<file path="config.mk">
export PLATFORM = asap7
export DESIGN_NAME = fm_add_p2s_arb
export DESIGN_NICKNAME = d
export VERILOG_FILES = /design/src/rtl/fm_add_p2s_arb.sv
export SDC_FILE = /design/constraint.sdc
export NUM_CORES = 1
export LEC_CHECK = 0
export BUFFER_PORTS_ARGS = -buffer_cell BUFx2_ASAP7_75t_R
export CORE_AREA = 1.5 1.5 53.6 53.8
export CORNER = TC
export CTS_BUF_LIST = BUFx2_ASAP7_75t_R
export CTS_CLUSTER_DIAMETER = 50
export CTS_CLUSTER_SIZE = 10
export DETAILED_ROUTE_END_ITERATION = 10
export DIE_AREA = 0 0 55.1 55.3
export GPL_ROUTABILITY_DRIVEN = 0
export HOLD_SLACK_MARGIN = 8.0
export PLACE_DENSITY_LB_ADDON = 0.25
export SYNTH_ARGS = -nofsm -noshare
export SYNTH_HDL_FRONTEND = slang
export SYNTH_SLANG_ARGS = --single-unit
</file>
<file path="constraint.sdc">
# times in ps, capacitances in fF
create_clock -name clk -period 580 [get_ports clk]
set_input_delay 29 -clock clk [delete_from_list [all_inputs] [get_ports clk]]
set_output_delay 29 -clock clk [all_outputs]
set_load 1 [all_outputs]
</file>
<file path="src/rtl/fm_add_p2s_arb.sv">
`default_nettype none
// ============================================================================
// Module   : fm_add_p2s_arb
// Brief    : Round-robin arbiter that shares one parallel-to-serial serializer
//            among NUM_REQ fm-add requesters, tags bursts and checks framing.
// Revision : 1.0
// ============================================================================
module fm_add_p2s_arb #(
    parameter  int NUM_REQ        = 4,
    parameter  int SEQ_CNT        = 5,
    parameter  int APP_DATA_WIDTH = 64,
    localparam int IDW            = (NUM_REQ > 1) ? $clog2(NUM_REQ) : 1,
    localparam int PAR_W          = SEQ_CNT * APP_DATA_WIDTH
) (
    input  logic                     clk,
    input  logic                     rst,
    input  logic [NUM_REQ-1:0]       req,
    input  logic [NUM_REQ*PAR_W-1:0] par_in,
    output logic [NUM_REQ-1:0]       ack,
    input  logic                     dst_ready,
    output logic                     p2s_par_en,
    output logic [PAR_W-1:0]         p2s_par,
    input  logic                     p2s_seq_valid,
    input  logic                     p2s_seq_last,
    output logic [IDW-1:0]           burst_id,
    output logic                     busy,
    output logic [15:0]              burst_done_cnt,
    output logic                     frame_err
);

    localparam int            c_cnt_w = $clog2(SEQ_CNT);
    localparam int            c_out_w = $clog2(SEQ_CNT + 1) + 1;
    localparam logic [c_cnt_w-1:0] c_last = c_cnt_w'(SEQ_CNT - 1);

    typedef enum logic [0:0] {
        S_IDLE = 1'b0,
        S_LOAD = 1'b1
    } state_t;

    state_t               r_state;
    logic [c_cnt_w-1:0]   r_cnt;
    logic [IDW-1:0]       r_rr;
    logic [IDW-1:0]       r_cur_id;
    logic                 r_exp_last;
    logic [c_out_w-1:0]   r_out;

    logic                 w_gnt_vld;
    logic [IDW-1:0]       w_gnt_id;
    logic [IDW:0]         w_sum;
    logic [IDW-1:0]       w_rr_next;
    logic [NUM_REQ-1:0]   w_gnt_onehot;
    logic [PAR_W-1:0]     w_slice;
    logic                 w_can_load;
    logic                 w_seq_end;

    // Scan downward so the requester closest to the pointer is written last and wins.
    always_comb begin
        w_gnt_vld = 1'b0;
        w_gnt_id  = '0;
        w_sum     = '0;
        for (int k = NUM_REQ - 1; k >= 0; k--) begin
            w_sum = {1'b0, r_rr} + (IDW+1)'(k);
            if (w_sum >= (IDW+1)'(NUM_REQ)) begin
                w_sum = w_sum - (IDW+1)'(NUM_REQ);
            end
            if (req[w_sum[IDW-1:0]]) begin
                w_gnt_vld = 1'b1;
                w_gnt_id  = w_sum[IDW-1:0];
            end
        end
    end

    assign w_rr_next    = (w_gnt_id == IDW'(NUM_REQ - 1)) ? '0 : w_gnt_id + 1'b1;
    assign w_gnt_onehot = NUM_REQ'(1) << w_gnt_id;
    assign w_slice      = par_in[w_gnt_id*PAR_W +: PAR_W];
    assign w_can_load   = w_gnt_vld && dst_ready;
    assign w_seq_end    = p2s_seq_valid && p2s_seq_last;

    assign busy = (r_state == S_LOAD) || (r_out != '0);

    always_ff @(posedge clk) begin
        if (!rst) begin
            r_state        <= S_IDLE;
            r_cnt          <= '0;
            r_rr           <= '0;
            r_cur_id       <= '0;
            r_exp_last     <= 1'b0;
            r_out          <= '0;
            ack            <= '0;
            p2s_par_en     <= 1'b0;
            p2s_par        <= '0;
            burst_id       <= '0;
            burst_done_cnt <= '0;
            frame_err      <= 1'b0;
        end else begin
            ack        <= '0;
            r_exp_last <= p2s_par_en && (r_cnt == c_last);

            case (r_state)
                S_IDLE: begin
                    if (w_can_load) begin
                        r_state    <= S_LOAD;
                        r_cnt      <= '0;
                        r_rr       <= w_rr_next;
                        r_cur_id   <= w_gnt_id;
                        ack        <= w_gnt_onehot;
                        p2s_par_en <= 1'b1;
                        p2s_par    <= w_slice;
                    end
                end
                S_LOAD: begin
                    if (r_cnt != c_last) begin
                        r_cnt <= r_cnt + 1'b1;
                    end else if (w_can_load) begin
                        // Back-to-back reload keeps the load enable continuous.
                        r_cnt      <= '0;
                        r_rr       <= w_rr_next;
                        r_cur_id   <= w_gnt_id;
                        ack        <= w_gnt_onehot;
                        p2s_par    <= w_slice;
                    end else begin
                        r_state    <= S_IDLE;
                        p2s_par_en <= 1'b0;
                    end
                end
                default: begin
                    r_state    <= S_IDLE;
                    p2s_par_en <= 1'b0;
                end
            endcase

            if (p2s_par_en && (r_cnt == '0)) begin
                burst_id <= r_cur_id;
            end

            if (w_seq_end != r_exp_last) begin
                frame_err <= 1'b1;
            end

            if (w_seq_end) begin
                burst_done_cnt <= burst_done_cnt + 16'd1;
            end

            // One beat is owed per load cycle; a beat with nothing owed is ignored.
            if (p2s_par_en && !(p2s_seq_valid && (r_out != '0))) begin
                if (r_out != '1) begin
                    r_out <= r_out + 1'b1;
                end
            end else if (!p2s_par_en && p2s_seq_valid && (r_out != '0)) begin
                r_out <= r_out - 1'b1;
            end
        end
    end

endmodule
`default_nettype wire

</file>
<file path="asap7_excerpts/config.mk">
# Excerpt of asap7/config.mk
# The design's config.mk overrides what is set with ?=.
export DONT_USE_CELLS          = *x1p*_ASAP7* *xp*_ASAP7*
export DONT_USE_CELLS          += SDF* ICG*
export IO_PLACER_H             ?= M4
export IO_PLACER_V             ?= M5
export MIN_ROUTING_LAYER       ?= M2
export MIN_CLK_ROUTING_LAYER   ?= M4
export MAX_ROUTING_LAYER       ?= M7
</file>
<file path="asap7_excerpts/tech.lef">
# Excerpt of asap7/lef/asap7_tech_1x_201209.lef
LAYER M2
  TYPE ROUTING ;
  DIRECTION HORIZONTAL ;
  WIDTH 0.018 ;
  PITCH 0.045 0.036 ;
END M2
LAYER M3
  TYPE ROUTING ;
  DIRECTION VERTICAL ;
  PITCH 0.036 ;
  WIDTH 0.018 ;
END M3
LAYER M4
  TYPE ROUTING ;
  DIRECTION HORIZONTAL ;
  PITCH 0.048 ;
  WIDTH 0.024 ;
END M4
LAYER M5
  TYPE ROUTING ;
  DIRECTION VERTICAL ;
  PITCH 0.048 ;
  WIDTH 0.024 ;
END M5
LAYER M6
  TYPE ROUTING ;
  DIRECTION HORIZONTAL ;
  PITCH 0.064 ;
  WIDTH 0.032 ;
END M6
LAYER M7
  TYPE ROUTING ;
  DIRECTION VERTICAL ;
  PITCH 0.064 ;
  WIDTH 0.032 ;
  TYPE ROUTING ;
  DIRECTION VERTICAL ;
END M7
# Excerpt of asap7/lef/asap7sc7p5t_28_R_1x_220121a.lef
SITE asap7sc7p5t
  CLASS CORE ;
  SIZE 0.054 BY 0.270 ;
END asap7sc7p5t
</file>
<file path="asap7_excerpts/setRC.tcl">
# Excerpt of asap7/setRC.tcl
# kohm/um and fF/um, for estimates until the routed wires are extracted.
set_layer_rc -layer M2 -resistance 4.62311E-02 -capacitance 1.84542E-01
set_layer_rc -layer M3 -resistance 3.63251E-02 -capacitance 1.53955E-01
set_layer_rc -layer M4 -resistance 2.03083E-02 -capacitance 1.89434E-01
set_layer_rc -layer M5 -resistance 1.93005E-02 -capacitance 1.71593E-01
set_layer_rc -layer M6 -resistance 1.18619E-02 -capacitance 1.76146E-01
set_layer_rc -layer M7 -resistance 1.25311E-02 -capacitance 1.47030E-01
set_wire_rc -signal -resistance 3.23151E-02 -capacitance 1.73323E-01
set_wire_rc -clock -resistance 5.13971E-02 -capacitance 1.44549E-01
</file>
<file path="asap7_excerpts/cells.lib">
/* Excerpt of the cell library that the flow read, with its values unchanged. It holds, for a
   selection of cell families, the type with the most total area after synthesis of the first run.
   Some cells of the worst setup path after synthesis of the first run are included. Delay tables
   are given for some arcs of that path, cut to the rows and columns near its slews and loads. Where
   several tables fit an arc's edges, the slowest sets its delay; tables that set no delay on this
   path are left out. The other tables are samples, cut to their first index points. All files have
   the units and conditions of the first. Other cells, attributes and tables are omitted. */
/* asap7/lib/NLDM/asap7sc7p5t_AO_RVT_TT_nldm_211120.lib.gz */
library (asap7sc7p5t_AO_RVT_TT_nldm_211120) {
  delay_model : table_lookup;
  capacitive_load_unit (1,ff);
  leakage_power_unit : "1pW";
  time_unit : "1ps";
  voltage_unit : "1V";
  nom_temperature : 25;
  nom_voltage : 0.7;
  operating_conditions (PVT_0P7V_25C) {
    process : 1;
    temperature : 25;
    voltage : 0.7;
  }
  lu_table_template (delay_template_7x7_x1) {
    variable_1 : input_net_transition;
    variable_2 : total_output_net_capacitance;
  }
  cell (AO221x1_ASAP7_75t_R) {
    area : 0.1458;
    leakage_power () {
      value : 116.07;
    }
    pin (Y) {
      direction : output;
      function : "(A1 * A2) + (B1 * B2) + (C)";
      max_capacitance : 46.08;
      timing () {
        related_pin : "B1";
        timing_sense : positive_unate;
        timing_type : combinational;
        when : "(A1 * !A2 * B2 * !C)";
        cell_rise (delay_template_7x7_x1) {
          index_1 ("5, 10");
          index_2 ("0.72, 1.44");
          values ( \
            "23.0494, 26.8016", \
            "24.4789, 28.224" \
          );
        }
      }
    }
    pin (A1) {
      direction : input;
      capacitance : 0.47191;
      rise_capacitance : 0.464921;
      fall_capacitance : 0.47191;
    }
    pin (A2) {
      direction : input;
      capacitance : 0.437606;
      rise_capacitance : 0.435392;
      fall_capacitance : 0.437606;
    }
    pin (B1) {
      direction : input;
      capacitance : 0.517836;
      rise_capacitance : 0.517645;
      fall_capacitance : 0.517836;
    }
    pin (B2) {
      direction : input;
      capacitance : 0.484954;
      rise_capacitance : 0.484954;
      fall_capacitance : 0.479405;
    }
    pin (C) {
      direction : input;
      capacitance : 0.481658;
      rise_capacitance : 0.475252;
      fall_capacitance : 0.481658;
    }
  }
  cell (AOI221x1_ASAP7_75t_R) {
    area : 0.20412;
    pin (Y) {
      direction : output;
      function : "(!A1 * !B1 * !C) + (!A1 * !B2 * !C) + (!A2 * !B1 * !C) + (!A2 * !B2 * !C)";
      max_capacitance : 46.08;
      timing () {
        related_pin : "B1";
        timing_sense : negative_unate;
        timing_type : combinational;
        when : "(A1 * !A2 * B2 * !C)";
        cell_rise (delay_template_7x7_x1) {
          index_1 ("10, 20");
          index_2 ("0.72, 1.44, 2.88");
          values ( \
            "14.4422, 18.7248, 27.1468", \
            "16.8971, 21.2242, 29.6659" \
          );
        }
      }
    }
    pin (A1) {
      direction : input;
      capacitance : 0.882277;
      rise_capacitance : 0.86557;
      fall_capacitance : 0.882277;
    }
    pin (A2) {
      direction : input;
      capacitance : 0.835462;
      rise_capacitance : 0.826787;
      fall_capacitance : 0.835462;
    }
    pin (B1) {
      direction : input;
      capacitance : 0.88196;
      rise_capacitance : 0.869518;
      fall_capacitance : 0.88196;
    }
    pin (B2) {
      direction : input;
      capacitance : 0.841105;
      rise_capacitance : 0.8349;
      fall_capacitance : 0.841105;
    }
    pin (C) {
      direction : input;
      capacitance : 0.869254;
      rise_capacitance : 0.869254;
      fall_capacitance : 0.868518;
    }
  }
}
/* asap7/lib/NLDM/asap7sc7p5t_INVBUF_RVT_TT_nldm_220122.lib.gz */
library (asap7sc7p5t_INVBUF_RVT_TT_nldm_211120) {
  lu_table_template (delay_template_7x7_x1) {
    variable_1 : input_net_transition;
    variable_2 : total_output_net_capacitance;
  }
  cell (BUFx3_ASAP7_75t_R) {
    area : 0.08748;
    pin (Y) {
      direction : output;
      function : "A";
      max_capacitance : 92.16;
      timing () {
        related_pin : "A";
        timing_sense : positive_unate;
        timing_type : combinational;
        cell_rise (delay_template_7x7_x1) {
          index_1 ("5, 10, 20, 40, 80");
          index_2 ("2.88, 5.76, 11.52");
          values ( \
            "17.743, 21.9643, 29.8402", \
            "19.5031, 23.7218, 31.6066", \
            "22.7706, 26.961, 34.7612", \
            "28.069, 32.3295, 40.228", \
            "35.2581, 39.5581, 47.4627" \
          );
        }
      }
    }
    pin (A) {
      direction : input;
      capacitance : 0.62959;
      rise_capacitance : 0.62959;
      fall_capacitance : 0.629566;
    }
  }
}
/* asap7/lib/NLDM/asap7sc7p5t_OA_RVT_TT_nldm_211120.lib.gz */
library (asap7sc7p5t_OA_RVT_TT_nldm_211120) {
  cell (OA21x2_ASAP7_75t_R) {
    area : 0.10206;
    leakage_power () {
      value : 177.822;
    }
    pin (Y) {
      direction : output;
      function : "(A1 * B) + (A2 * B)";
      max_capacitance : 92.16;
    }
    pin (A1) {
      direction : input;
      capacitance : 0.554684;
      rise_capacitance : 0.547145;
      fall_capacitance : 0.554684;
    }
    pin (A2) {
      direction : input;
      capacitance : 0.584891;
      rise_capacitance : 0.583924;
      fall_capacitance : 0.584891;
    }
    pin (B) {
      direction : input;
      capacitance : 0.572654;
      rise_capacitance : 0.572654;
      fall_capacitance : 0.565111;
    }
  }
}
/* asap7/lib/NLDM/asap7sc7p5t_SEQ_RVT_TT_nldm_220123.lib */
library (asap7sc7p5t_SEQ_RVT_TT_nldm_220123) {
  lu_table_template (delay_template_7x7) {
    variable_1 : input_net_transition;
    variable_2 : total_output_net_capacitance;
  }
  power_lut_template (passive_power_template_7x1) {
    variable_1 : input_transition_time;
  }
  cell (DFFHQNx1_ASAP7_75t_R) {
    area : 0.2916;
    leakage_power () {
      value : 229.737;
    }
    pin (QN) {
      direction : output;
      function : "IQN";
      max_capacitance : 46.08;
      timing () {
        related_pin : "CLK";
        timing_sense : non_unate;
        timing_type : rising_edge;
        cell_fall (delay_template_7x7) {
          index_1 ("5, 10");
          index_2 ("2.88, 5.76");
          values ( \
            "58.9449, 71.3712", \
            "60.6831, 73.1098" \
          );
        }
      }
    }
    pin (CLK) {
      direction : input;
      capacitance : 0.474736;
      rise_capacitance : 0.474467;
      fall_capacitance : 0.474736;
      internal_power () {
        when : "(!D * !QN)";
        fall_power (passive_power_template_7x1) {
          index_1 ("5, 10");
          values ( \
            "0.573837, 0.570405" \
          );
        }
      }
    }
    pin (D) {
      direction : input;
      capacitance : 0.558822;
      rise_capacitance : 0.558822;
      fall_capacitance : 0.555706;
    }
    ff (IQN,IQNN) {
      clocked_on : "CLK";
      next_state : "!D";
    }
  }
}
/* asap7/lib/NLDM/asap7sc7p5t_SIMPLE_RVT_TT_nldm_211120.lib.gz */
library (asap7sc7p5t_SIMPLE_RVT_TT_nldm_211120) {
  lu_table_template (delay_template_7x7_x1) {
    variable_1 : input_net_transition;
    variable_2 : total_output_net_capacitance;
  }
  cell (AND2x2_ASAP7_75t_R) {
    area : 0.08748;
    leakage_power () {
      value : 149.786;
    }
    pin (Y) {
      direction : output;
      function : "(A * B)";
      max_capacitance : 92.16;
      timing () {
        related_pin : "A";
        timing_sense : positive_unate;
        timing_type : combinational;
        cell_fall (delay_template_7x7_x1) {
          index_1 ("20, 40, 80, 160");
          index_2 ("1.44, 2.88");
          values ( \
            "25.4196, 28.5315", \
            "32.0602, 35.2617", \
            "42.0096, 45.4473", \
            "56.0245, 59.8294" \
          );
        }
      }
      timing () {
        related_pin : "B";
        timing_sense : positive_unate;
        timing_type : combinational;
        cell_rise (delay_template_7x7_x1) {
          index_1 ("10, 20, 40");
          index_2 ("1.44, 2.88");
          values ( \
            "21.042, 24.6474", \
            "24.0901, 27.6689", \
            "29.1856, 32.8519" \
          );
        }
      }
    }
    pin (A) {
      direction : input;
      capacitance : 0.483326;
      rise_capacitance : 0.483326;
      fall_capacitance : 0.470103;
    }
    pin (B) {
      direction : input;
      capacitance : 0.526322;
      rise_capacitance : 0.526025;
      fall_capacitance : 0.526322;
    }
  }
}
</file>
# Yosys cells after proc, flatten, opt, wreduce, memory -nomap -nowiden

Cells that the tools add are included.
Widths: inputs -> output; s select.

Register bits after elaboration: 357
Bits of input ports: 1289
Word-level logic and storage cells: 107
Output and inout port bits: 345

Multipliers: 1
Equality and inequality tests: 9
Bitwise gates (word level): 1
Add/subtract/negate cells: 12
$lt $le $gt $ge: 8
Muxes and demuxes: 46
Shift-type cells: 2
Reduce and logical (&&, ||, !) cells: 16

Operator list:

| cell                  | count |
|---|---|
| $shiftx 1280x12->320  | 1 |
| $mux 320              | 2 |
| $pmux 320 s2          | 1 |
| $mux 2                | 13 |
| $mux 4                | 5 |
| $add 16x1->16 const B | 1 |
| $mux 1                | 13 |
| $lt 2x3->1 const B    | 4 |
| $ge 3x3->1 const B    | 3 |
| $bmux 1 s2            | 4 |
| $logic_and 1x1->1     | 8 |
| $pmux 2 s2            | 2 |
| $pmux 4 s2            | 1 |
| $sub 2x1->2 const B   | 4 |
| $add 2x2->3 const B   | 2 |
| $mux 3                | 2 |
| $ne 2x2->1 const B    | 3 |
| $pmux 3 s2            | 1 |
| $mul 2x3->5 const B   | 1 |
| $add 4x1->4 const B   | 1 |
| $ne 4x4->1 const B    | 1 |
| $pmux 1 s2            | 2 |
| $reduce_bool 4->1     | 1 |
| $shl 1x2->4 const A   | 1 |
| 17 further kinds      | 18 |

# Longest topological paths before layout

Gate-level depths: netlist of the first run.

Word-level depth: 14
Depth in mapped cells: 9
Mapped depth without buffers: 9

# Worst setup path before layout of the first run

No wires, ideal clock.

Kind: reg2reg
Start: register r_rr[1]
End: register p2s_par[100]
Stages on the path, launching flop included: 10
Setup slack: 270.9 ps
Data arrival time: 288.7 ps
Library setup time: 20.4 ps
Data required time: 559.6 ps
Period minus slack after synthesis: 309.1 ps
Path buffers: 3
Cell sequence: DFFHQNx1 AND2x2 AO21x2 AOI221x1 BUFx3 BUFx4f BUFx3 AND2x2 AO21x1 AO221x1

Cells in the longest elaborated chain, start to end: 14
Elaborated cells on any way between the ends: 37
Classes of those cells: 7 x add/sub; 1 x mul; 4 x order compare; 1 x shift; 23 x mux; 1 x reduce/logical

Ends and longest elaborated chain:

| element                                   | RTL line | RTL |
|---|---|---|
| start, declared                           | 42       | `logic [IDW-1:0] r_rr;` |
| start signal, assigned                    | 104      | `r_rr <= w_rr_next;` |
| start signal, assigned                    | 117      | `r_rr <= w_rr_next;` |
| $add 2x2->3                               | 62       | `w_sum = {1'b0, r_rr} + (IDW+1)'(k);` |
| $ge 3x3->1 or $sub 2x1->2 (tied branches) | 63, 64   |  |
| $mux 2                                    | 63       | `if (w_sum >= (IDW+1)'(NUM_REQ)) begin` |
| $bmux 1 s2                                | 66       | `if (req[w_sum[IDW-1:0]]) begin` |
| $mux 1 (not written as such)              | 66       |  |
| $mux 2 (4 in series)                      | 66       |  |
| $mul 2x3->5                               | 75       | `assign w_slice = par_in[w_gnt_id*PAR_W +: PAR_W];` |
| $shiftx 1280x12->320                      | 75       |  |
| $mux 320 (*)                              | 101, 114 |  |
| $mux 320                                  | 112      | `if (r_cnt != c_last) begin` |
| $pmux 320 s2 (*)                          | 99       | `case (r_state)` |
| end signal, assigned                      | 108      | `p2s_par <= w_slice;` |
| end signal, assigned                      | 120      | `p2s_par <= w_slice;` |
| end, declared                             | 22       | `output logic [PAR_W-1:0] p2s_par,` |

Every way passes the cells marked *; elsewhere a longest branch is shown, timed or not. The select of a mux whose other input is x is not followed.
A chain may end at the register's enable or synchronous reset.

# Final worst setup path of the first run

Start: register r_rr[1]
End: register p2s_par[129]

Same word-level chain as after synthesis.

# The excerpt's cells in the synthesized netlist of the first run

Instances and area:

| cell type        | count | area (um^2) |
|---|---|---|
| DFFHQNx1         | 357   | 104.101 |
| AND2x2           | 974   | 85.206 |
| AO221x1          | 320   | 46.656 |
| OA21x2           | 333   | 33.986 |
| BUFx3            | 46    | 4.024 |
| AOI221x1         | 1     | 0.204 |
| other types (29) | 987   | 71.894 |
| total            | 3018  | 346.071 |

# Cell delays on the worst setup path before layout of the first run

No wires, ideal clock.

Kind: reg2reg
Clock arrival at the launching flip-flop: 0.0 ps

Arcs:

| cell type | pins      | transitions  | input transition (ps) | output load (fF) | cell delay (ps) | arrival at the output (ps) |
|---|---|---|---|---|---|---|
| DFFHQNx1  | CLK -> QN | rise -> fall | 0.0                   | 3.80             | 61.2            | 61.2 |
| AND2x2    | A -> Y    | fall -> fall | 40.8                  | 0.57             | 30.3            | 91.5 |
| AO21x2    | B -> Y    | fall -> fall | 8.2                   | 1.94             | 27.4            | 118.9 |
| AOI221x1  | B1 -> Y   | fall -> rise | 13.1                  | 2.23             | 24.1            | 143.0 |
| BUFx3     | A -> Y    | rise -> rise | 42.6                  | 6.75             | 34.2            | 177.2 |
| BUFx4f    | A -> Y    | rise -> rise | 24.5                  | 6.30             | 26.5            | 203.6 |
| BUFx3     | A -> Y    | rise -> rise | 18.1                  | 5.26             | 25.6            | 229.2 |
| AND2x2    | B -> Y    | rise -> rise | 19.7                  | 0.56             | 21.8            | 251.1 |
| AO21x1    | B -> Y    | rise -> rise | 8.2                   | 0.52             | 14.0            | 265.1 |
| AO221x1   | B1 -> Y   | rise -> rise | 9.8                   | 0.56             | 23.6            | 288.7 |

Data arrival time: 288.7 ps
Data required time: 559.6 ps
Setup slack: 270.9 ps

==> results of run 1 <==
## cell type report
| type | count | area share |
|---|---|---|
| Sequential cell | 357 | 0.1639 |
| Clock inverter | 4 | 0.0004131 |
| Inverter | 357 | 0.02460 |
| Timing Repair Buffer | 3941 | 0.4566 |
| Clock buffer | 41 | 0.004705 |
| Tap cell | 581 | 0.02667 |
| Multi-Input combinational cell | 2052 | 0.3231 |
## worst max-delay path by stage
stage | slack (ps) | to
2_1_floorplan | 271 | p2s_par[100]$_SDFFE_PN0P_
3_3_place_gp | 155 | p2s_par[79]$_SDFFE_PN0P_
3_5_place_dp | 151 | p2s_par[79]$_SDFFE_PN0P_
4_1_cts | 130 | p2s_par[141]$_SDFFE_PN0P_
5_1_grt | 31 | p2s_par[111]$_SDFFE_PN0P_
6_report | 48 | p2s_par[129]$_SDFFE_PN0P_
## layout by cell type, fill, tap and decap left out, drive strengths merged
cell type,count
AND2,976
AND3,21
AND4,2
AO21,326
AO211,2
AO22,1
AO221,320
AO32,1
AOI21,2
AOI211,2
AOI22,1
AOI221,1
BUF,3982
DFFHQN,357
FA,1
INV,361
NAND2,15
NOR2,6
OA21,333
OA211,8
OAI21,5
OR2,4
OR3,8
OR4,7
OR5,1
XNOR2,8
XOR2,1
## power by group
group	internal (mW)	switching (mW)	total [mW]	leakage (nW)
logic	0.831	0.593	1.42	549
registers	0.847	0.0266	0.874	79.6
clock network	0.0743	0.282	0.356	3.05
## cells by family after synthesis
logic type	after synthesis
AND/OR/NAND/NOR	1040
buffers and inverters	609
AO/OA/AOI/OAI	1002
adder cells (fa/ha/maj)	1
flip-flops	357
XOR/XNOR	9
## Yosys cell counts (all sizes together)
library cell | instances | area (um^2)
AOI22 | 1 | 0.1458
DFFHQN | 357 | 104.1
OR4 | 7 | 0.7144
XNOR2 | 8 | 1.283
OR2 | 4 | 0.3499
AOI21 | 2 | 0.2333
AO22 | 1 | 0.1312
AO211 | 2 | 0.4666
OA211 | 8 | 0.9331
AO221 | 320 | 46.66
AND3 | 21 | 1.852
AO32 | 1 | 0.1166
OR3 | 8 | 0.6998
AND4 | 2 | 0.2041
FA | 1 | 0.2041
OAI21 | 5 | 0.5832
INV | 357 | 15.63
AND2 | 976 | 85.50
AO21 | 326 | 28.53
AOI211 | 2 | 0.3499
AOI221 | 1 | 0.2041
BUF | 252 | 21.08
XOR2 | 1 | 0.1604
NAND2 | 15 | 1.312
NOR2 | 6 | 0.5249
OA21 | 333 | 33.99
OR5 | 1 | 0.1166
## worst reg2reg max path, stage by stage, from the launching register on
cell and delay, ps:
DFFHQNx1 74, AND2x2 32, AO21x2 28, AO221x2 58, BUFx6f 56, AND2x2 138
BUFx2 21, OA21x2 23, BUFx2 18, AO221x1 29, BUFx2 20, BUFx2 18
BUFx2 18
## per-stage QoR
stage	total power [mW]	util	worst slack [ps]	area [um^2]
4_1_cts	2.449	0.2013	130.3	546.0
3_3_place_gp	1.913	0.1727	155.4	468.5
6_report	2.654	0.2342	47.95	635.3
3_5_place_dp	1.913	0.1727	151.1	468.5
2_1_floorplan	1.555	-	270.9	346.1
5_1_grt	2.756	0.2342	31.17	635.3
## timing repair
action | 4_1_cts | 5_1_grt
hold buffers | 1019 | 1224
setup buffers | 0 | 0
endpoints found under the hold margin | 357 | 357
resized for setup | 0 | 0
## per-layer routing
metal	GRT usage	routed length, um
M7	0	0
M6	0.001712	61
M5	0.05626	2432
M4	0.08164	4918
M3	0.1542	10310
M2	0.2071	9654
## state kept, by name (all words and copies together), names as in the netlist
| register | flops |
|---|---|
| r_exp_last | 1 |
| p2s_par | 320 |
| burst_id | 2 |
| burst_done_cnt | 16 |
| r_cur_id | 2 |
| r_state | 1 |
| r_rr | 2 |
| p2s_par_en | 1 |
| r_cnt | 3 |
| r_out | 4 |
| frame_err | 1 |
| ack | 4 |
==> summary.txt, run 1 <==
Status
  • Status: finished, violations left
  • Failing checks: hold timing

Clock tree
  • Clock-pin slew of the registers on the worst-case setup and hold paths: 46 ps
  • Number of H-tree levels: 2
  • Clock buffer count from CTS: 41
  • Clock root cell: BUFx2
  • CTS tree: done
  • Num Clock Sinks: 357
  • Clock buffer depth: 3
  • Clock Latency Late Sink: 127 ps

STA
  • Final hold vios: 169
  • Clock skew: 9.907 ps
  • Crit share post-route: 0.9173
  • Final Critical Period: 532.0 ps
  • Final Setup Violations: 0
  • RSZ-0062 raised after global routing: no
  • Slew HR: 0.06484
  • Worst slew pin tran: 299.2 ps
  • Max-slew violation total from the final report: 0
  • Setup TNS: 0 ps
  • Hold_ws: -35.09 ps
  • Fmax: 1880 MHz

GRT
  • Remaining Overflow, GRT: 0
  • First-pass GRT wire length: 33570 um
  • Gr usage total: 0.09947
  • Vias in the first global route: 38.01k
  • Largest net degree at the start of global routing: 112

Critical path
  • CP max stage cell: DFFHQNx1
  • Slowest stage delay, CP: 74 ps
  • Reg-to-reg slack, setup: 48 ps
  • Crit. End Element: flip-flop
  • Setup CP Type: flip-flop to flip-flop
  • Critical Path Source: r_rr[1]$_SDFFE_PN0P_
  • Critical path launch point type: flip-flop
  • Crit. path cell count: 12
  • CP max FO: 111
  • Delay-heaviest family, CP: buffers and inverters
  • Most frequent CP cell: BUFx2
  • Worst R2R End: p2s_par[129]$_SDFFE_PN0P_
  • Critical Path RT: 708 ps
  • FF-to-FF Start: r_rr[1]$_SDFFE_PN0P_
  • FF-to-FF path depth: 12
  • WP data arrival: 660 ps
  • Bufs and invs on worst path: 6
  • Worst-path cell chain: AND2x2 > AO21x2 > AO221x2 > BUFx6f > AND2x2 > BUFx2 > OA21x2 > BUFx2 > AO221x1 > BUFx2 > BUFx2 > BUFx2

Logic synthesis
  • Largest family of logic cells by synthesized area: compound AO/OA/AOI/OAI gates
  • Post-synth net total: 4308
  • Simple logic cell fraction of the synthesized area: 0.2637
  • Synth cell types: 35
  • Synthesized instance count: 3018
  • Adder-cell share of the synthesized area: 0.0005898
  • Yosys synthesis warning count: 1
  • Sequential share of the synthesized area: 0.3008
  • Compound-gate portion of the synthesized area: 0.3246
  • XOR/XNOR share of the synthesized area: 0.004171
  • Syn_area_per_cell: 0.1147 um^2
  • Synthesized flop and latch total: 357
  • Syn Std Cell Area: 346.1 um^2

Layout
  • Layout Cells excl Fill: 7333
  • Fillers: 13.12k
  • Nets: 8040
  • ANT cells: 0
  • Share of post-route cells with drive strength above 1: 0.7882
  • FF/Latch Area: 104.1 um^2
  • Area growth syn-to-layout: 83.56%
  • Multi-input gate area: 205.3 um^2

Routing
  • Drt drc: 0
  • Via density: 6.598
  • Via count: 48.39k
  • Initial DRT Pass Iterations: 6
  • DRT iter0 DRCs: 902
  • Wire per inst: 3.733 um
  • WL final: 27370 um
  • Detail Route Antenna Nets: 0

Floorplanning
  • Die H: 55.30 um
  • Cell row count: 193
  • Top-level I/O count: 1634
  • Total die area: 3047 um^2
  • Core Area: 2713 um^2
  • Die W: 55.10 um
  • Initial Util: 0.1276

Placed design
  • Hpwl dp: 22550 um
  • IO buf count: 1633
  • Placed cells: 5045

Power
  • Static Leak: 632.1 nW
  • Worst VDD drop: 1067 uV
  • Power Density: 4178 nW/um^2

Hold path
  • Hold Path Stages: 4
  • Origin of the worst min-delay path: par_in[943]
  • Worst hold path type: primary input to flip-flop
  • Hold EP: p2s_par[303]$_SDFFE_PN0P_

Flow run
  • Max-cap violations: 0
Power figures use the tool's default switching activity.
==> run 2, diff against run 1 <==
--- a/config.mk
+++ b/config.mk
@@ -15,7 +15,7 @@
 export DIE_AREA = 0 0 55.1 55.3
 export GPL_ROUTABILITY_DRIVEN = 0
 export HOLD_SLACK_MARGIN = 8.0
-export PLACE_DENSITY_LB_ADDON = 0.25
+export PLACE_DENSITY = 0.4
 export SYNTH_ARGS = -nofsm -noshare
 export SYNTH_HDL_FRONTEND = slang
 export SYNTH_SLANG_ARGS = --single-unit
==> run 2 against run 1 <==
Design area rose by 0.32%. Fmax grew 3.6%. Combinational power is essentially flat. Die area is the same. Hold slack improved by 6.2 ps. Via count rose by 0.40%. The flow still finishes with violations (hold timing). Global-route usage up 0.14 points.
==> summary.txt, run 2 (synthesized netlist as in run 1, its figures left out) <==
Power
  • Sequential Power Share: 0.328 (about the same)
  • Worst VDD drop: 1107 uV (+3.8%)
  • Clock power frac: 0.134 (about the same)
  • Sw Pwr: 0.9003 mW (-0.14%)
  • Combinational Power Share: 0.538 (about the same)
  • Power Density: 4174 nW/um^2 (about the same)
  • Sw Ratio: 0.3385 (-0.001242)
  • Static Leak: 634.7 nW (+0.40%)
  • Total power: 2.660 mW (+0.22%)
  • Pint: 1.759 mW (+0.41%)

Layout
  • Multi-input gate area: 205.3 um^2 (unchanged)
  • ANT cells: 0 (unchanged)
  • Commonest cells after routing, fill and taps aside: BUFx2 (3928), AND2x2 (974), DFFHQNx1 (357)
  • Fillers: 13.17k (+0.34%)
  • Final Util: 0.2349 (+0.0007470)
  • Area growth syn-to-layout: 84.15%
  • Commonest non-fill, non-tap cell in the layout: BUFx2
  • Biggest register: p2s_par
  • Finished Cell Area: 637.3 um^2 (+0.32%)
  • Share of post-route cells with drive strength above 1: 0.7890 (+0.0008124)
  • Max reg flops: 320 (unchanged)
  • FF/Latch Area: 104.1 um^2 (unchanged)
  • Layout Cells excl Fill: 7359 (+0.35%)
  • Largest registers: p2s_par x320, burst_done_cnt x16
  • Nets: 8066 (+0.32%)

Critical path
  • CP max FO: 33 (-70%)
  • Most frequent CP cell: BUFx2
  • WP data arrival: 642 ps (-18 ps)
  • Critical Path RT: 708 ps (about the same)
  • Setup CP Type: flip-flop to flip-flop
  • Slowest stage delay, CP: 78 ps (+4 ps)
  • Crit. End Element: flip-flop
  • CP max stage cell: AO221x2
  • Bufs and invs on worst path: 7 (+1)
  • Critical path launch point type: flip-flop
  • Delay-heaviest family, CP: buffers and inverters
  • Worst-path cell chain: AND2x2 > AO21x2 > AO221x2 > BUFx6f > BUFx6f > AND2x2 > BUFx2 > OA21x2 > BUFx2 > AO221x1 > BUFx2 > BUFx2 > BUFx2

Floorplanning
  • Core Area: 2713 um^2 (unchanged)
  • Top-level I/O count: 1634 (unchanged)
  • Die W: 55.10 um (unchanged)
  • Cell row count: 193 (unchanged)
  • Die H: 55.30 um (unchanged)
  • Total die area: 3047 um^2 (unchanged)
  • Initial Util: 0.1276 (unchanged)

Clock tree
  • Clock buffer count from CTS: 41 (unchanged)
  • Clock root cell: BUFx2
  • Number of H-tree levels: 2 (unchanged)
  • CTS tree: done
  • Clock-pin slew of the registers on the worst-case setup and hold paths: 43 ps (-4 ps)
  • Clock buffer depth: 3 (unchanged)
  • Num Clock Sinks: 357 (unchanged)
  • Clock Latency Late Sink: 125 ps (-2 ps)
  • Post-CTS setup buffers: 0 (unchanged)

Status
  • Status: finished, violations left
  • Failing checks: hold timing

STA
  • Fmax: 1947 MHz (+3.6%)
  • Slew HR: 0.08429 (+0.01945)
  • Final hold vios: 167 (-1.2%)
  • Final Critical Period: 513.7 ps (-18.31 ps)
  • Clock skew: 11.16 ps (+1.253 ps)
  • RSZ-0062 raised after global routing: no
  • Crit share post-route: 0.8858 (-0.03156)
  • Final Setup Violations: 0 (unchanged)
  • Worst slew pin tran: 293.0 ps (-6.223 ps)
  • Max-slew violation total from the final report: 0 (unchanged)
  • PnR worst setup slack: 66.26 ps (+18.31 ps)
  • Setup TNS: 0 ps (unchanged)
  • Hold_ws: -28.90 ps (+6.188 ps)

Routing
  • Via count: 48.58k (+0.40%)
  • Wire per inst: 3.772 um (+1.0%)
  • Drt drc: 0 (unchanged)
  • Detail Route Antenna Nets: 0 (unchanged)
  • Via density: 6.601 (about the same)
  • Initial DRT Pass Iterations: 7 (+1)
  • WL final: 27760 um (+1.4%)
  • DRT iter0 DRCs: 911 (+1.0%)

GRT
  • Gr usage total: 0.1009 (+0.001445)
  • Remaining Overflow, GRT: 0 (unchanged)
  • Largest net degree at the start of global routing: 105 (-6.3%)
  • Vias in the first global route: 38.14k (+0.36%)
  • First-pass GRT wire length: 33930 um (+1.1%)

Flow run
  • Max-cap violations: 0 (unchanged)

Placed design
  • IO buf count: 1633 (unchanged)
  • Placed cells: 5062 (+0.34%)
  • Hpwl dp: 23190 um (+2.8%)
  • Post-Place Setup Slack: 152.2 ps (+1.041 ps)
  • Placed cell areas: 469.9 um^2 (+0.29%)

Hold path
  • Worst hold path type: primary input to flip-flop
## run 2: changes by cell type in the layout (fill, tap and decap cells not counted)
cell	change
BUFx3	+19
BUFx2	+11
BUFx6f	-2
INVx3	-2
## run 2: metal layers
layer  global-route usage  share of wire  routed length [um]
M2                 0.2047           0.34                9514
M3                 0.1602           0.38               10670
M4                0.08470           0.18                5103
M5                0.05603          0.087                2404
M6               0.001934         0.0022                  62
M7                      0              0                   0
## run 2: final timing paths
kind                              endpoint                    from  cells past startpoint  slack (ps)
setup reg to reg  p2s_par[50]$_SDFFE_PN0P_    r_rr[1]$_SDFFE_PN0P_                     13          66
hold reg to reg     frame_err$_SDFFE_PN0P_  frame_err$_SDFFE_PN0P_                      2          68
hold / removal    p2s_par[22]$_SDFFE_PN0P_             par_in[662]                      4         -29
setup / recovery  p2s_par[50]$_SDFFE_PN0P_    r_rr[1]$_SDFFE_PN0P_                     13          66
## run 2: timing repair
action / CTS / global route
hold endpoints to repair: 357 / 357
resized for setup: 0 / 0
endpoints found under the setup margin: 0 / 0
hold buffers: 1023 / 1229
## run 2: cell type report
| type | count | share of cell area |
|---|---|---|
| repair buffers | 3967 | 0.4583 |
| multi-input cells | 2052 | 0.3221 |
| flip-flops and latches | 357 | 0.1634 |
| well taps | 581 | 0.02658 |
| inverters | 357 | 0.02453 |
| clock buffers | 43 | 0.004919 |
| clock inverters | 2 | 0.0001830 |
## run 2: power by group through the flow
stage | sequential, mW | clock, mW | combinational, mW
after global placement | 0.907 | 0 | 1.01
after CTS | 0.873 | 0.365 | 1.21
after floorplan | 0.904 | 0 | 0.651
after detailed placement | 0.907 | 0 | 1.01
final | 0.874 | 0.356 | 1.43
after global routing | 0.877 | 0.393 | 1.49
## run 2: worst register-to-register path: cells and delay by family, from the launching register on
| kind | cells | stage delay [ps] |
|---|---|---|
| compound gates | 4 | 160 |
| buf+inv | 7 | 200 |
| simple gates | 2 | 81 |
| flops | 1 | 76 |
==> run 3, diff against run 2 <==
--- a/config.mk
+++ b/config.mk
@@ -6,16 +6,16 @@
 export NUM_CORES = 1
 export LEC_CHECK = 0
 export BUFFER_PORTS_ARGS = -buffer_cell BUFx2_ASAP7_75t_R
-export CORE_AREA = 1.5 1.5 53.6 53.8
+export CORE_AREA = 1 1 54.6 54.8
 export CORNER = TC
 export CTS_BUF_LIST = BUFx2_ASAP7_75t_R
 export CTS_CLUSTER_DIAMETER = 50
 export CTS_CLUSTER_SIZE = 10
 export DETAILED_ROUTE_END_ITERATION = 10
-export DIE_AREA = 0 0 55.1 55.3
+export DIE_AREA = 0 0 55.6 55.8
 export GPL_ROUTABILITY_DRIVEN = 0
 export HOLD_SLACK_MARGIN = 8.0
-export PLACE_DENSITY = 0.4
+export PLACE_DENSITY = 0.39
 export SYNTH_ARGS = -nofsm -noshare
 export SYNTH_HDL_FRONTEND = slang
 export SYNTH_SLANG_ARGS = --single-unit
==> run 3 against run 2 <==
Fmax decreased by 5.0%. First-iteration DRC count increased by 2.1%. Die area increased by 1.8%. Hold slack got worse by 6.6 ps. Power increased by 0.43%. Routed wire length decreased by 1.9%. Non-clock buffer count increased by 3. Clock-buffer cell count unchanged. Cell count increased by 0.24%. Sequential power about the same. Critical path depth decreased by 1. The run still ends with hold timing unresolved. Clock power increased by 1%.
==> summary.txt, run 3 (synthesized netlist as in run 1, its figures left out) <==
Status
  • Status: finished, violations left
  • Failing checks: hold timing

Clock tree
  • Clock Latency Late Sink: 130 ps (+6 ps)
  • Clock root cell: BUFx2
  • Clock buffer depth: 3 (unchanged)
  • Number of H-tree levels: 2 (unchanged)
  • Clock buffer count from CTS: 41 (unchanged)
  • CTS tree: done
  • Num Clock Sinks: 357 (unchanged)
  • Clock-pin slew of the registers on the worst-case setup and hold paths: 42 ps (about the same)
  • Post-CTS setup buffers: 0 (unchanged)

Routing
  • M3 Wirelength: 10390 um (-2.7%)
  • Wire per inst: 3.692 um (-2.1%)
  • DRT iter0 DRCs: 930 (+2.1%)
  • Initial DRT Pass Iterations: 5 (-2)
  • WL final: 27240 um (-1.9%)
  • Via density: 6.585 (-0.24%)
  • M4 wire len: 4766 um (-6.6%)
  • WL M2: 9680 um (+1.7%)
  • Via count: 48.58k (unchanged)
  • Detail Route Antenna Nets: 0 (unchanged)
  • Drt drc: 0 (unchanged)

STA
  • Max-slew violation total from the final report: 0 (unchanged)
  • Final hold vios: 170 (+1.8%)
  • Hold_ws: -35.51 ps (-6.606 ps)
  • Fmax: 1849 MHz (-5.0%)
  • RSZ-0062 raised after global routing: no
  • Crit share post-route: 0.9324 (+0.04665)
  • Worst slew pin tran: 251.4 ps (-41.62 ps)
  • Setup TNS: 0 ps (unchanged)
  • Final Critical Period: 540.8 ps (+27.06 ps)
  • PnR worst setup slack: 39.20 ps (-27.06 ps)
  • Slew HR: 0.2144 (+0.1301)
  • Clock skew: 13.69 ps (+2.528 ps)
  • Final Setup Violations: 0 (unchanged)

GRT
  • First-pass GRT wire length: 33160 um (-2.3%)
  • Gr usage total: 0.09690 (-0.004018)
  • Largest net degree at the start of global routing: 103 (-1.9%)
  • Remaining Overflow, GRT: 0 (unchanged)
  • Vias in the first global route: 38.36k (+0.56%)

Critical path
  • Delay-heaviest family, CP: compound AO/OA/AOI/OAI gates
  • WP data arrival: 670 ps (+28 ps)
  • Critical path launch point type: flip-flop
  • FF-to-FF Start: r_rr[1]$_SDFFE_PN0P_
  • Critical Path Source: r_rr[1]$_SDFFE_PN0P_
  • Bufs and invs on worst path: 6 (-1)
  • CP max FO: 64 (+94%)
  • Worst-path cell chain: AND2x2 > AO21x2 > AO221x2 > BUFx10 > AND2x2 > BUFx2 > OA21x2 > BUFx2 > AO221x1 > BUFx2 > BUFx2 > BUFx2
  • Critical Path RT: 709 ps (about the same)
  • CP max stage cell: AO221x2
  • Setup CP Type: flip-flop to flip-flop
  • Slowest stage delay, CP: 82 ps (+4 ps)
  • Most frequent CP cell: BUFx2
  • Crit. End Element: flip-flop

Layout
  • Layout Cells excl Fill: 7377 (+0.24%)
  • FF/Latch Area: 104.1 um^2 (unchanged)
  • Share of post-route cells with drive strength above 1: 0.7891 (about the same)
  • Nets: 8069 (+0.037%)
  • Biggest register: p2s_par
  • Fillers: 13.62k (+3.5%)
  • Commonest cells after routing, fill and taps aside: BUFx2 (3937), AND2x2 (974), DFFHQNx1 (357)
  • Area growth syn-to-layout: 84.41%
  • Multi-input gate area: 205.3 um^2 (unchanged)
  • ANT cells: 0 (unchanged)
  • Max reg flops: 320 (unchanged)
  • Largest registers: p2s_par x320, burst_done_cnt x16
  • Commonest non-fill, non-tap cell in the layout: BUFx2

Floorplanning
  • Die W: 55.60 um (+0.91%)
  • Cell row count: 198 (+2.6%)
  • Core Area: 2864 um^2 (+5.6%)
  • Top-level I/O count: 1634 (unchanged)
  • Total die area: 3102 um^2 (+1.8%)
  • Initial Util: 0.1208 (-0.006732)
  • Die H: 55.80 um (+0.90%)

Hold path
  • Worst hold path type: primary input to flip-flop
  • Origin of the worst min-delay path: par_in[672]

Flow run
  • Max-cap violations: 0 (unchanged)

Power
  • Static Leak: 635.4 nW (+0.12%)
  • Power Density: 4186 nW/um^2 (+0.28%)
  • Worst VDD drop: 1544 uV (+39%)

Placed design
  • IO buf count: 1633 (unchanged)
  • Placed cells: 5071 (+0.18%)
  • Post-Place Setup Slack: 146.9 ps (-5.273 ps)
  • Hpwl dp: 22400 um (-3.4%)
==> run 3: changes by cell type in the layout (fill, tap and decap cells not counted) <==
| cell | delta |
|---|---|
| BUFx10 | +7 |
| BUFx6f | -8 |
| BUFx3 | -5 |
| BUFx2 | +9 |
==> run 3: final timing paths <==
| path | slack, ps | end | depth (start not counted) |
|---|---|---|---|
| setup / recovery | 39 | p2s_par[230]$_SDFFE_PN0P_ | 12 |
| setup reg to reg | 39 | p2s_par[230]$_SDFFE_PN0P_ | 12 |
| hold / removal | -36 | p2s_par[32]$_SDFFE_PN0P_ | 4 |
| hold reg to reg | 64 | burst_done_cnt[15]$_SDFFE_PN0P_ | 2 |
==> run 3: worst reg2reg max path, stage by stage (launching register included) <==
cell      delay [ps]
DFFHQNx1          75
AND2x2            32
AO21x2            28
AO221x2           82
BUFx10            84
AND2x2            92
BUFx2             20
OA21x2            23
BUFx2             18
AO221x1           29
BUFx2             20
BUFx2             18
BUFx2             18
==> run 3: area by class of cell <==
| cell class | instances | area share |
|---|---|---|
| tap | 596 | 0.02723 |
| clock buffer | 43 | 0.004912 |
| clock inverter | 2 | 0.0001828 |
| inverter | 357 | 0.02449 |
| sequential | 357 | 0.1631 |
| multi-input combinational | 2052 | 0.3216 |
| timing repair buffer | 3970 | 0.4584 |
==> run 3: timing repair <==
action | 4_1_cts | 5_1_grt
hold buffers | 1027 | 1234
hold endpoints to repair | 357 | 357
gates resized for setup | 0 | 0
==> run 3: metrics by stage <==
step | power (mW) | utilization | instance area (um^2)
2_1_floorplan | 1.555 | - | 346.1
3_5_place_dp | 1.924 | 0.1642 | 470.1
3_3_place_gp | 1.925 | 0.1642 | 470.1
4_1_cts | 2.461 | 0.1914 | 548.2
5_1_grt | 2.769 | 0.2229 | 638.2
6_report | 2.671 | 0.2229 | 638.2
==> run 3: per-layer routing <==
metal	global-route usage	share of wire	up-vias
M7	0	0	-
M6	0.003661	0.0041	6
M5	0.04791	0.084	30
M4	0.07749	0.17	1144
M3	0.1542	0.38	4139
M2	0.2040	0.36	25580
M1	-	-	17680
==> run 3: power breakdown <==
part	internal (mW)	switching [mW]	leakage (nW)	total [mW]
Clock	0.0760	0.285	3.04	0.361
Sequential	0.847	0.0263	79.6	0.873
Combinational	0.838	0.599	553	1.44
Total	1.76	0.910	635	2.67
